**config.mk**
```make
export PLATFORM = ihp-sg13g2
export DESIGN_NAME = mesm6_alu_seq
export DESIGN_NICKNAME = d
export VERILOG_FILES = /design/src/rtl/mesm6_alu_seq_pkg.sv /design/src/rtl/mesm6_alu_watchdog.sv /design/src/rtl/mesm6_alu_seq.sv
export VERILOG_INCLUDE_DIRS = /design/src /design/src/rtl
export SDC_FILE = /design/constraint.sdc
export NUM_CORES = 1
export LEC_CHECK = 0
export ABC_CLOCK_PERIOD_IN_PS = 2600
export CAP_MARGIN = 20
export CORE_ASPECT_RATIO = 0.6
export CORE_MARGIN = 20
export CORE_UTILIZATION = 40
export CTS_BUF_LIST = sg13g2_buf_8
export CTS_CLUSTER_SIZE = 7
export DETAILED_ROUTE_END_ITERATION = 6
export DONT_BUFFER_PORTS = 1
export MAX_ROUTING_LAYER = Metal4
export PLACE_DENSITY_LB_ADDON = 0.05
export SETUP_SLACK_MARGIN = 0.5
export SYNTH_ARGS = -nofsm -noshare
export SYNTH_HDL_FRONTEND = slang
export SYNTH_HIERARCHICAL = 1
export SYNTH_SLANG_ARGS = --single-unit
```
**constraint.sdc**
```tcl
create_clock -name clk -period 2.6 [get_ports clk]
set_input_delay 0.52 -clock clk [delete_from_list [all_inputs] [get_ports clk]]
set_output_delay 0.52 -clock clk [all_outputs]
set_load 0.02 [all_outputs]
```
**src/rtl/mesm6_defines.sv**
```systemverilog
// Shared MESM-6 ALU definitions: operation-code width and opcode values.
`ifndef MESM6_DEFINES_SV
`define MESM6_DEFINES_SV

`define ALU_OP_WIDTH          5

`define ALU_NOP               5'd0
`define ALU_AND               5'd1
`define ALU_OR                5'd2
`define ALU_XOR               5'd3
`define ALU_ADD_CARRY_AROUND  5'd4
`define ALU_YTA               5'd5
`define ALU_FADD              5'd6
`define ALU_FDIV              5'd7

`endif

```
**src/rtl/mesm6_alu_seq_pkg.sv**
```systemverilog
// Types and constants shared by the MESM-6 ALU issue sequencer and its watchdog.
// Opcode values come from the shared MESM-6 defines and are re-exported here
// as typed localparams.
`ifndef MESM6_DEFINES_SV
`include "mesm6_defines.sv"
`endif

package mesm6_alu_seq_pkg;

  localparam int OP_WIDTH   = `ALU_OP_WIDTH;
  localparam int WORD_WIDTH = 48;

  typedef logic [OP_WIDTH-1:0]   alu_op_t;
  typedef logic [WORD_WIDTH-1:0] word_t;

  localparam alu_op_t OP_NOP    = `ALU_NOP;
  localparam alu_op_t OP_AND    = `ALU_AND;
  localparam alu_op_t OP_OR     = `ALU_OR;
  localparam alu_op_t OP_XOR    = `ALU_XOR;
  localparam alu_op_t OP_ADD_CA = `ALU_ADD_CARRY_AROUND;
  localparam alu_op_t OP_YTA    = `ALU_YTA;
  localparam alu_op_t OP_FADD   = `ALU_FADD;
  localparam alu_op_t OP_FDIV   = `ALU_FDIV;

  // Y := A is only meaningful on a NOP; any other op drops the request.
  function automatic logic wy_effective(input alu_op_t op, input logic wy);
    return wy && (op == OP_NOP);
  endfunction

endpackage

```
**src/rtl/mesm6_alu_watchdog.sv**
```systemverilog
// Watchdog for the ALU issue sequencer: synchronous clear, count enable and a
// terminal-count flag raised at TIMEOUT_CYCLES-1. The count parks at the
// terminal value instead of wrapping.
module mesm6_alu_watchdog #(
  parameter int TIMEOUT_CYCLES = 255
) (
  input  logic clk,
  input  logic reset_n,
  input  logic clr,
  input  logic inc,
  output logic tc
);

  localparam int W = $clog2(TIMEOUT_CYCLES);
  localparam logic [W-1:0] LAST = W'(TIMEOUT_CYCLES - 1);

  logic [W-1:0] count;

  // Cycle counter: clear wins over increment, holds at the terminal value.
  always_ff @(posedge clk or negedge reset_n) begin
    if (!reset_n) begin
      count <= '0;
    end else if (clr) begin
      count <= '0;
    end else if (inc && !tc) begin
      count <= count + 1'b1;
    end
  end

  assign tc = (count == LAST);

endmodule

```
**src/rtl/mesm6_alu_seq.sv**
```systemverilog
// MESM-6 ALU issue sequencer. Accepts one request at a time, drives and holds
// the ALU inputs until done, enforces a NOP cycle between operations, returns
// the result over a valid/ready handshake and aborts hung operations.
// Optional statistics counters: define MESM6_ALU_SEQ_STATS_EN.
module mesm6_alu_seq
  import mesm6_alu_seq_pkg::*;
#(
  parameter int TIMEOUT_CYCLES = 255
`ifdef MESM6_ALU_SEQ_STATS_EN
  , parameter int CNT_WIDTH = 32
`endif
) (
  input  logic                  clk,
  input  logic                  reset_n,
  input  logic                  req_valid,
  output logic                  req_ready,
  input  logic [OP_WIDTH-1:0]   req_op,
  input  logic [WORD_WIDTH-1:0] req_a,
  input  logic [WORD_WIDTH-1:0] req_b,
  input  logic                  req_wy,
  input  logic                  req_log,
  input  logic                  req_norm,
  input  logic                  req_round,
  output logic [OP_WIDTH-1:0]   alu_op,
  output logic                  alu_wy,
  output logic                  alu_grp_log,
  output logic                  alu_do_norm,
  output logic                  alu_do_round,
  output logic [WORD_WIDTH-1:0] alu_a,
  output logic [WORD_WIDTH-1:0] alu_b,
  input  logic [WORD_WIDTH-1:0] alu_acc,
  input  logic                  alu_done,
  output logic                  rsp_valid,
  input  logic                  rsp_ready,
  output logic [WORD_WIDTH-1:0] rsp_acc,
  output logic                  rsp_err
`ifdef MESM6_ALU_SEQ_STATS_EN
  , output logic [CNT_WIDTH-1:0] stat_ops
  , output logic [CNT_WIDTH-1:0] stat_busy
  , output logic [CNT_WIDTH-1:0] stat_timeouts
`endif
);

  typedef enum logic [1:0] {IDLE, WY, ISSUE, RESP} state_t;

  state_t state;
  logic   req_fire;
  logic   rsp_fire;
  logic   wd_tc;
  logic   abort;

  assign req_fire = (state == IDLE) && req_valid && req_ready;
  assign rsp_fire = (state == RESP) && rsp_ready;
  // Done has priority over the watchdog when both land in the same cycle.
  assign abort    = (state == ISSUE) && !alu_done && wd_tc;

  mesm6_alu_watchdog #(
    .TIMEOUT_CYCLES(TIMEOUT_CYCLES)
  ) u_watchdog (
    .clk    (clk),
    .reset_n(reset_n),
    .clr    (req_fire),
    .inc    (state == ISSUE),
    .tc     (wd_tc)
  );

  // Sequencer FSM with all ALU-side and response-side outputs registered.
  // NOTE: sequential state uses non-blocking assignments so every register
  // in this block samples pre-edge values regardless of statement order.
  always_ff @(posedge clk or negedge reset_n) begin
    if (!reset_n) begin
      state        <= IDLE;
      req_ready    <= 1'b0;
      alu_op       <= OP_NOP;
      alu_wy       <= 1'b0;
      alu_grp_log  <= 1'b0;
      alu_do_norm  <= 1'b0;
      alu_do_round <= 1'b0;
      alu_a        <= '0;
      alu_b        <= '0;
      rsp_valid    <= 1'b0;
      rsp_acc      <= '0;
      rsp_err      <= 1'b0;
    end else begin
      unique case (state)
        IDLE: begin
          if (req_fire) begin
            alu_op       <= req_op;
            alu_wy       <= wy_effective(req_op, req_wy);
            alu_grp_log  <= req_log;
            alu_do_norm  <= req_norm;
            alu_do_round <= req_round;
            alu_a        <= req_a;
            alu_b        <= req_b;
            req_ready    <= 1'b0;
            state        <= (req_op == OP_NOP) ? WY : ISSUE;
          end else begin
            // Registered so the ALU always sees a NOP edge before the first op.
            req_ready <= !rsp_valid;
          end
        end
        WY: begin
          alu_wy    <= 1'b0;
          rsp_acc   <= alu_acc;
          rsp_err   <= 1'b0;
          rsp_valid <= 1'b1;
          state     <= RESP;
        end
        ISSUE: begin
          if (alu_done) begin
            rsp_acc   <= alu_acc;
            rsp_err   <= 1'b0;
            rsp_valid <= 1'b1;
            alu_op    <= OP_NOP;
            state     <= RESP;
          end else if (abort) begin
            rsp_acc   <= '0;
            rsp_err   <= 1'b1;
            rsp_valid <= 1'b1;
            alu_op    <= OP_NOP;
            state     <= RESP;
          end
        end
        RESP: begin
          if (rsp_ready) begin
            rsp_valid <= 1'b0;
            req_ready <= 1'b1;
            state     <= IDLE;
          end
        end
        default: state <= IDLE;
      endcase
    end
  end

`ifdef MESM6_ALU_SEQ_STATS_EN
  // Saturating statistics: completed handshakes, busy cycles, watchdog aborts.
  always_ff @(posedge clk or negedge reset_n) begin
    if (!reset_n) begin
      stat_ops      <= '0;
      stat_busy     <= '0;
      stat_timeouts <= '0;
    end else begin
      if (rsp_fire && (stat_ops != '1)) begin
        stat_ops <= stat_ops + 1'b1;
      end
      if (((state == ISSUE) || (state == WY)) && (stat_busy != '1)) begin
        stat_busy <= stat_busy + 1'b1;
      end
      if (abort && (stat_timeouts != '1)) begin
        stat_timeouts <= stat_timeouts + 1'b1;
      end
    end
  end
`else
  // Handshake term only feeds the statistics counters.
  logic unused_rsp_fire;
  assign unused_rsp_fire = rsp_fire;
`endif

endmodule

```
==> results of run 1 <==
## cells in the mapped netlist
master and count:
a21o_1 54, nor4_1 1, nand2_1 6, buf_8 13, nand3_1 4, or2_1 1, nor4_2 1, nand2_2 1
nand3b_1 1, xor2_1 3, buf_4 5, or3_1 2, nand4_1 2, mux2_2 5, dfrbpq_1 166, buf_1 3
nor3_1 3, buf_2 8, nor2_2 1, a21oi_2 1, nor2b_1 6, a21oi_1 53, o21ai_1 9, nor2_1 6
a221oi_1 5, nand2b_2 1, a22oi_1 4, mux2_1 96, nand2b_1 2, and2_1 1, inv_1 57, and2_2 2
buf_16 7
## cells by family after synthesis
logic type | Yosys count | share of synthesized area
AOI/OAI and AO/OA | 126 | 0.1070
xor gates and xnor gates | 3 | 0.003378
DFF | 166 | 0.6309
buffers and inverters | 93 | 0.08545
muxes | 101 | 0.1429
and+or+nand+nor | 41 | 0.03041
## report_power, final
group          internal (mW)  switching (mW)
Combinational          0.826           0.551
Sequential              5.19            1.32
Clock                   1.39           0.759
## layer usage
metal,wire [um],share of wire,up-vias,GRT usage
Metal4,189,0.0068,0,0.0006391
Metal5,0,0,-,-
Metal2,15870,0.57,2065,0.1835
Metal3,11940,0.43,37,0.1157
Metal1,-,-,2076,-
## sequential cells by signal, indices dropped and copies added, names as in the netlist
name	count
u_watchdog/count	8
alu_do_round	1
alu_grp_log	1
alu_op	5
rsp_err	1
alu_do_norm	1
req_ready	1
alu_a	48
alu_b	48
alu_wy	1
rsp_valid	1
state	2
rsp_acc	48
## per-stage QoR
stage          total power, mW  setup WS, ns  utilization  instance area (um^2)  hold slack [ns]
5_1_grt                  10.47        0.6745       0.4324                 13610           0.3052
4_1_cts                  10.14        0.8551       0.4324                 13610           0.3180
3_3_place_gp             7.959        0.9056       0.3947                 12430           0.3316
6_report                 10.03        0.8776       0.4324                 13610           0.3272
2_1_floorplan            7.549         1.129            -                 12890           0.3005
3_5_place_dp             7.974        0.8707       0.3947                 12430           0.3191
## area by class of cell
cell class,instances,area (um^2)
Fill cell,1811,17870
Inverter,57,310.3
Multi-Input combinational cell,271,3656
Clock inverter,6,32.66
Clock buffer,49,1156
Sequential cell,166,8132
Timing Repair Buffer,45,326.6
## how the worst min path moves through the flow
stage / to / start / slack, ns
2_1_floorplan: u_watchdog/count[5]$_DFFE_PN0P_ / u_watchdog/count[5]$_DFFE_PN0P_ / 0.30
3_3_place_gp: rsp_err$_DFFE_PN0P_ / state[1]$_DFFE_PN0P_ / 0.33
3_5_place_dp: state[1]$_DFFE_PN0P_ / state[1]$_DFFE_PN0P_ / 0.32
4_1_cts: alu_op[3]$_DFFE_PN0P_ / req_op[3] / 0.32
5_1_grt: alu_op[3]$_DFFE_PN0P_ / req_op[3] / 0.31
6_report: alu_a[13]$_DFFE_PN0P_ / reset_n / 0.33
==> metrics, run 1 <==
run status finished with violations; failing checks max-fanout violations; CTS Buf Count 49; peak supply drop 6.256 mV; synthesized instance count 530; worst flop-to-flop path endpoint rsp_acc[29]$_DFFE_PN0P_; largest net degree at the start of global routing 167; core area 31480 um^2; Root Buffer buf_8; R2R Setup Slk 0.88 ns; critical path's largest stage delay 0.29 ns; type of origin of the critical path flip-flop; post-synthesis register bit count 166; Max Clock Freq 580.6 MHz; Post-CTS Resized 0; vias in the first global route 4578; Crit Path Category flip-flop to flip-flop; Well Taps 0; area share of the largest cell type after synthesis 0.6309; slowest CP cell nand3_1; final setup vio count 0; P_leak 1206 nW; unrepaired setup endpoints after global routing no; Buffers & Inverters on Critical Path 2; via count 4178; setup TNS 0 ns; First-pass DRT Iterations 4; first-pass GRT wire length 38.76 mm; # diodes 0; initial DRC count 225; cts hold-fix bufs 0; commonest non-fill, non-tap cell in the layout dfrbpq_1; Die W 271.7 um; Critical Path Start u_watchdog/count[1]$_DFFE_PN0P_; Unique masters post-synth 33; Avg Cell Area, Syn 24.32 um^2; Die Height 179.1 um; Post-Synthesis Cell Area 12890 um^2; GRT Overall Usage 0.1014; Die ar. 48660 um^2; Initial Util 0.4094; Slew headroom 0.8364; CTS tree done; Clock Latency Late Sink 0.30 ns; Tcrit/Tclk final 0.6625; post-route antenna net violation count 0; Synth area leader dfrbpq_1; max-fanout violation count 1; Register-to-Register Path Depth 7; Final GP Congestion 0.7165; fin nets 748; sequential fraction of the synthesis area 0.6309; total of max-cap violations 0; CTS max path bufs 3; crit path max fanout 8; dpl cells 539; Slew @ Worst Pin 0.4103 ns; WP data required 2.78 ns; row count 36; # IOs 314; GRT Residual Overflow 0; final hold vios 0; Post-CTS Setup Inserts 0; crit path to rsp_acc[29]$_DFFE_PN0P_; initial antenna violation count 0; Detailed Place HPWL 21.89 mm; r2r startpoint u_watchdog/count[1]$_DFFE_PN0P_; total wire length 28.00 mm; Clock Skews 0.005640 ns; Reg clk slew, reported paths 0.03 ns; wire per inst 47.13 um; pins over their slew limit 0; Port-buffer cells 0; most frequent cells in the layout 166 x dfrbpq_1, 96 x mux2_1, 63 x inv_1; CP Cell Sequence nand3_1, nor3_1, or2_1, a21oi_2, buf_1, buf_1, a21o_1; Synthesized Nets 688; CP top delay family simple AND/OR/NAND/NOR gates; minimum clock period 1.722 ns; Synth warnings 4; Finished Layout Cells 594; # clock sinks 166; Worst setup EP type flip-flop; Hold Path Class primary input to async pin; crit path DAT 1.90 ns; share of cells above drive strength 1 0.1027; DR DRC count 0; Syn-to-layout area delta 5.616%; Levels on crit path 7; Max H-tree Level 5; via/cell ratio 7.034; CP most frequent cell buf_1; top cells by area, synth dfrbpq_1 63%, mux2_1 14%, a21o_1 5.3%, a21oi_1 3.7%, buf_16 2.5%; PD cells 736.9 nW/um^2
(Power assumes the default switching activity.)
==> run 2, diff against run 1 <==
- ABC_CLOCK_PERIOD_IN_PS: 2600 -> 1600
- clock period: 2.6 -> 1.6 ns (I/O delays scaled with it)
==> run 2 against run 1 <==
  * The run still ends with max-fanout violations unresolved
  * Combinational power up 93%
  * Global-route usage up 0.17 points
  * First-iteration DRC count down 5.8%
  * Count of clock-buffer cells in the layout unchanged
  * Via count up 1.8%
  * Clock skew about the same
  * Worst setup slack worse by 0.41 ns
  * Critical path depth unchanged
  * Die area unchanged
==> metrics, run 2 (same netlist as run 1, synthesis figures left out) <==
share of cells above drive strength 1 0.1691; Comb power frac 0.160; core area 31480 um^2; fin util 0.4509; wire per inst 45.15 um; Max H-tree Level 5; GRT Residual Overflow 0; sequential power share 0.632; Well Taps 0; minimum clock period 1.132 ns; setup TNS 0 ns; switching power 4.330 mW; First-pass DRT Iterations 4; post-route antenna net violation count 0; Clock Skews 0.005750 ns; CTS tree done; unrepaired setup endpoints after global routing yes; Syn-to-layout area delta 10.14%; r2r startpoint u_watchdog/count[1]$_DFFE_PN0P_; Slew headroom 0.8937; final setup vio count 0; Pwr Total 16.70 mW; Buffers & Inverters on Critical Path 2; Multi-input gate area 3678 um^2; Setup WS post-layout 0.4678 ns; Register-to-Register Path Depth 7; Port-buffer cells 0; # clock sinks 166; Root Buffer buf_8; Clk pwr share 0.208; register area 8147 um^2; largest net degree at the start of global routing 167; Clock Latency Late Sink 0.30 ns; max-fanout violation count 1; Crit Path Category flip-flop to flip-flop; initial antenna violation count 0; R2R Setup Slk 0.47 ns; first-pass GRT wire length 39.08 mm; most frequent cells in the layout 158 x dfrbpq_1, 96 x mux2_1, 64 x inv_1; crit path max fanout 7; total wire length 28.31 mm; Regs by FF count alu_a (48), alu_b (48), rsp_acc (48); Slew @ Worst Pin 0.2664 ns; Max Clock Freq 883.2 MHz; Detailed Place HPWL 21.68 mm; Reg clk slew, reported paths 0.03 ns; P_int 12.37 mW; DR DRC count 0; Die W 271.7 um; cts hold-fix bufs 0; Sw Share 0.2593; CTS max path bufs 3; worst slack, placed 0.2638 ns; GRT Overall Usage 0.1031; failing checks max-fanout violations; Initial Util 0.4094; via count 4253; worst flop-to-flop path endpoint rsp_acc[18]$_DFFE_PN0P_; CP Cell Sequence nand3_1, nor3_2, or2_1, a21oi_2, buf_8, buf_16, a21o_1; type of origin of the critical path flip-flop; commonest non-fill, non-tap cell in the layout dfrbpq_1; Final GP Congestion 0.7218; slowest CP cell dfrbpq_2; Filler Cell Count 1769; CP top delay family simple AND/OR/NAND/NOR gates; pins over their slew limit 0; Levels on crit path 7; Die ar. 48660 um^2; Die Height 179.1 um; Post-DP Area 12570 um^2; peak supply drop 9.214 mV; post-route cell area 14200 um^2; Tcrit/Tclk final 0.7076; critical path's largest stage delay 0.19 ns; fin nets 780; initial DRC count 212; vias in the first global route 4667; # IOs 314; CTS Buf Count 49; crit path DAT 1.31 ns; PD cells 1176 nW/um^2; total of max-cap violations 0; P_leak 1187 nW; WP data required 1.78 ns; via/cell ratio 6.783; run status finished with violations; Worst setup EP type flip-flop; final hold vios 0; # diodes 0; row count 36; Hold Path Class primary input to async pin
==> run 2: layer usage <==
metal	up-vias	routed length (um)	share of wire	GRT usage
Metal1	2133	-	-	-
Metal4	0	310	0.011	0
Metal5	-	0	0	-
Metal3	56	11860	0.42	0.1144
Metal2	2064	16130	0.57	0.1915
==> run 2: per-stage QoR <==
stage               cells  hold WS, ns
global route          627       0.1027
global placement      545       0.3225
floorplan             530       0.2952
finish                627       0.1327
detailed placement    545       0.3290
CTS                   613       0.1193
==> run 2: repair_timing <==
| item | CTS | global route |
|---|---|---|
| pin swaps | 6 | 6 |
| setup buffers | 12 | 14 |
| endpoints found under the hold margin | 0 | 0 |
| setup endpoints to repair | 127 | 104 |
| resized for setup | 35 | 10 |
==> run 2: cell type report <==
| class | count | share of cell area |
|---|---|---|
| timing repair buffer | 77 | 0.06109 |
| inverter | 57 | 0.02186 |
| multi-input combinational | 271 | 0.2591 |
| sequential | 166 | 0.5739 |
| clock buffer | 49 | 0.08142 |
| clock inverter | 7 | 0.002684 |
==> run 2: power by group through the flow <==
stage	Clock [mW]	Sequential, mW	Combinational [mW]
after global placement	0	10.7	2.25
after CTS	3.55	10.7	2.60
after global routing	3.73	10.8	2.93
after floorplan	0	10.1	2.29
after detailed placement	0	10.7	2.35
final	3.48	10.6	2.66
==> run 2: worst max-delay path by stage <==
stage,startpoint,end
after floorplan,req_valid,u_watchdog/count[6]$_DFFE_PN0P_
final,u_watchdog/count[1]$_DFFE_PN0P_,rsp_acc[18]$_DFFE_PN0P_
after CTS,u_watchdog/count[7]$_DFFE_PN0P_,rsp_acc[18]$_DFFE_PN0P_
after detailed placement,u_watchdog/count[4]$_DFFE_PN0P_,rsp_acc[18]$_DFFE_PN0P_
after global routing,u_watchdog/count[4]$_DFFE_PN0P_,rsp_acc[18]$_DFFE_PN0P_
after global placement,u_watchdog/count[7]$_DFFE_PN0P_,rsp_acc[45]$_DFFE_PN0P_
==> run 3, diff against run 2 <==
- ABC_CLOCK_PERIOD_IN_PS: 1600 -> 1050
- clock period: 1.6 -> 1.05 ns (I/O delays scaled with it)
==> run 3 against run 2 <==
  * The flow finishes with violations (max-fanout violations, negative setup slack)
  * Maximum frequency is 1.3% higher
  * Sequential share of layout area is 6.0 points lower
  * Utilization is 7.0 points higher
  * Critical path type unchanged
  * Critical endpoint is now rsp_acc[37]$_DFFE_PN0P_
==> metrics, run 3 (same netlist as run 1, synthesis figures left out) <==
run status finished with violations; fin util 0.5205; Worst setup EP type flip-flop; via count 4405; most frequent cells in the layout 161 x dfrbpq_2, 96 x mux2_1, 79 x buf_8; total of max-cap violations 0; GRT Overall Usage 0.1048; CTS tree done; core area 31480 um^2; Metal4 usage 0.0006391; Port-buffer cells 0; type of origin of the critical path flip-flop; Slew @ Worst Pin 0.1637 ns; Hold Path Class primary input to async pin; Setup WS post-layout -0.06739 ns; CP most frequent cell buf_8; Crit Path Category flip-flop to flip-flop; Well Taps 0; minimum clock period 1.117 ns; Slew headroom 0.9347; crit path max fanout 8; final setup vio count 51; # IOs 314; unrepaired setup endpoints after global routing yes; first-pass GRT wire length 40.28 mm; # clock sinks 166; GRT Residual Overflow 0; final hold slack 0.01950 ns; First-pass DRT Iterations 4; Clock Skews 0.007200 ns; Metal3 GRT Util 0.1197; Detailed Place HPWL 21.55 mm; row count 36; Root Buffer buf_8; Tcrit/Tclk final 1.064; failing checks max-fanout violations, negative setup slack; Die Height 179.1 um; vias in the first global route 4825; initial DRC count 183; Max H-tree Level 5; worst flop-to-flop path endpoint rsp_acc[37]$_DFFE_PN0P_; via/cell ratio 6.634; Initial Util 0.4094; CP top delay family simple AND/OR/NAND/NOR gates; Register-to-Register Path Depth 7; wire per inst 43.68 um; Die W 271.7 um; max-fanout violation count 1; DR DRC count 0; Buffers & Inverters on Critical Path 2; Clock Latency Late Sink 0.30 ns; critical path's largest stage delay 0.18 ns; Syn-to-layout area delta 27.14%; Regs by FF count alu_a (48), alu_b (48), rsp_acc (48); WP data required 1.24 ns; CTS Buf Count 49; final hold vios 0; Levels on crit path 7; largest net degree at the start of global routing 167; CP Cell Sequence nand4_1, nor3_2, or2_1, a21oi_2, buf_8, buf_8, a21o_1; gr busiest metal Metal2; r2r startpoint u_watchdog/count[5]$_DFFE_PN0P_; slowest CP cell dfrbpq_2; crit path DAT 1.30 ns; peak supply drop 15.54 mV; Final GP Congestion 0.6940; P_leak 1118 nW; Metal2 Use GR 0.1895; total wire length 29.01 mm; Max Clock Freq 894.9 MHz; share of cells above drive strength 1 0.4714; commonest non-fill, non-tap cell in the layout dfrbpq_2; Die ar. 48660 um^2; Reg clk slew, reported paths 0.03 ns; Pwr Total 27.45 mW; fin nets 817; R2R Setup Slk -0.07 ns; setup TNS -2.532 ns; post-route antenna net violation count 0; PD cells 1675 nW/um^2; CTS max path bufs 3; initial antenna violation count 0; pins over their slew limit 0; # diodes 0
## run 3: changes by cell type in the layout (fill, tap and decap cells not counted), moves of 7 or more
cell and change:
buf_1 -15, buf_16 +33, buf_4 -7, buf_8 +18, dfrbpq_1 -153, dfrbpq_2 +153, dlygate4sd3_1 +10
## run 3: metal layers
| metal | up-vias | wire length [um] |
|---|---|---|
| Metal1 | 2211 | - |
| Metal2 | 2151 | 16590 |
| Metal3 | 43 | 12170 |
| Metal4 | 0 | 246 |
| Metal5 | - | 0 |
## run 3: how the worst max path moves through the flow
stage | start | to | slack, ns
2_1_floorplan | u_watchdog/count[5]$_DFFE_PN0P_ | rsp_acc[27]$_DFFE_PN0P_ | -0.05
3_3_place_gp | u_watchdog/count[5]$_DFFE_PN0P_ | rsp_acc[22]$_DFFE_PN0P_ | -0.07
3_5_place_dp | u_watchdog/count[5]$_DFFE_PN0P_ | rsp_acc[23]$_DFFE_PN0P_ | -0.12
4_1_cts | u_watchdog/count[4]$_DFFE_PN0P_ | rsp_acc[32]$_DFFE_PN0P_ | -0.07
5_1_grt | u_watchdog/count[7]$_DFFE_PN0P_ | rsp_acc[30]$_DFFE_PN0P_ | -0.12
6_report | u_watchdog/count[5]$_DFFE_PN0P_ | rsp_acc[37]$_DFFE_PN0P_ | -0.07
## run 3: repair_timing
action,CTS,global route
hold endpoints to repair,0,10
pin swaps,12,7
endpoints found under the setup margin,322,322
resized for setup,270,34
hold buffers,0,10
setup buffers,23,7
## run 3: per-stage QoR
step / instances / setup slack, ns / cell area (um^2)
3_5_place_dp: 568 / -0.1162 / 12960
5_1_grt: 664 / -0.1202 / 16390
4_1_cts: 647 / -0.07064 / 15710
6_report: 664 / -0.06739 / 16390
2_1_floorplan: 530 / -0.04513 / 13070
3_3_place_gp: 568 / -0.06529 / 12960
## run 3: where the power goes
| group | switching, mW | total (mW) | internal [mW] |
|---|---|---|---|
| Clock | 1.90 | 5.33 | 3.43 |
| Combinational | 1.82 | 5.48 | 3.66 |
| Sequential | 3.21 | 16.6 | 13.4 |
## run 3: cell type report
| class | instances | area [um^2] |
|---|---|---|
| multi-input cells | 271 | 3736 |
| clock inverters | 7 | 38.10 |
| clock buffers | 49 | 1156 |
| inverters | 57 | 310.3 |
| fillers | 1617 | 15100 |
| flip-flops and latches | 166 | 8424 |
| repair buffers | 114 | 2723 |
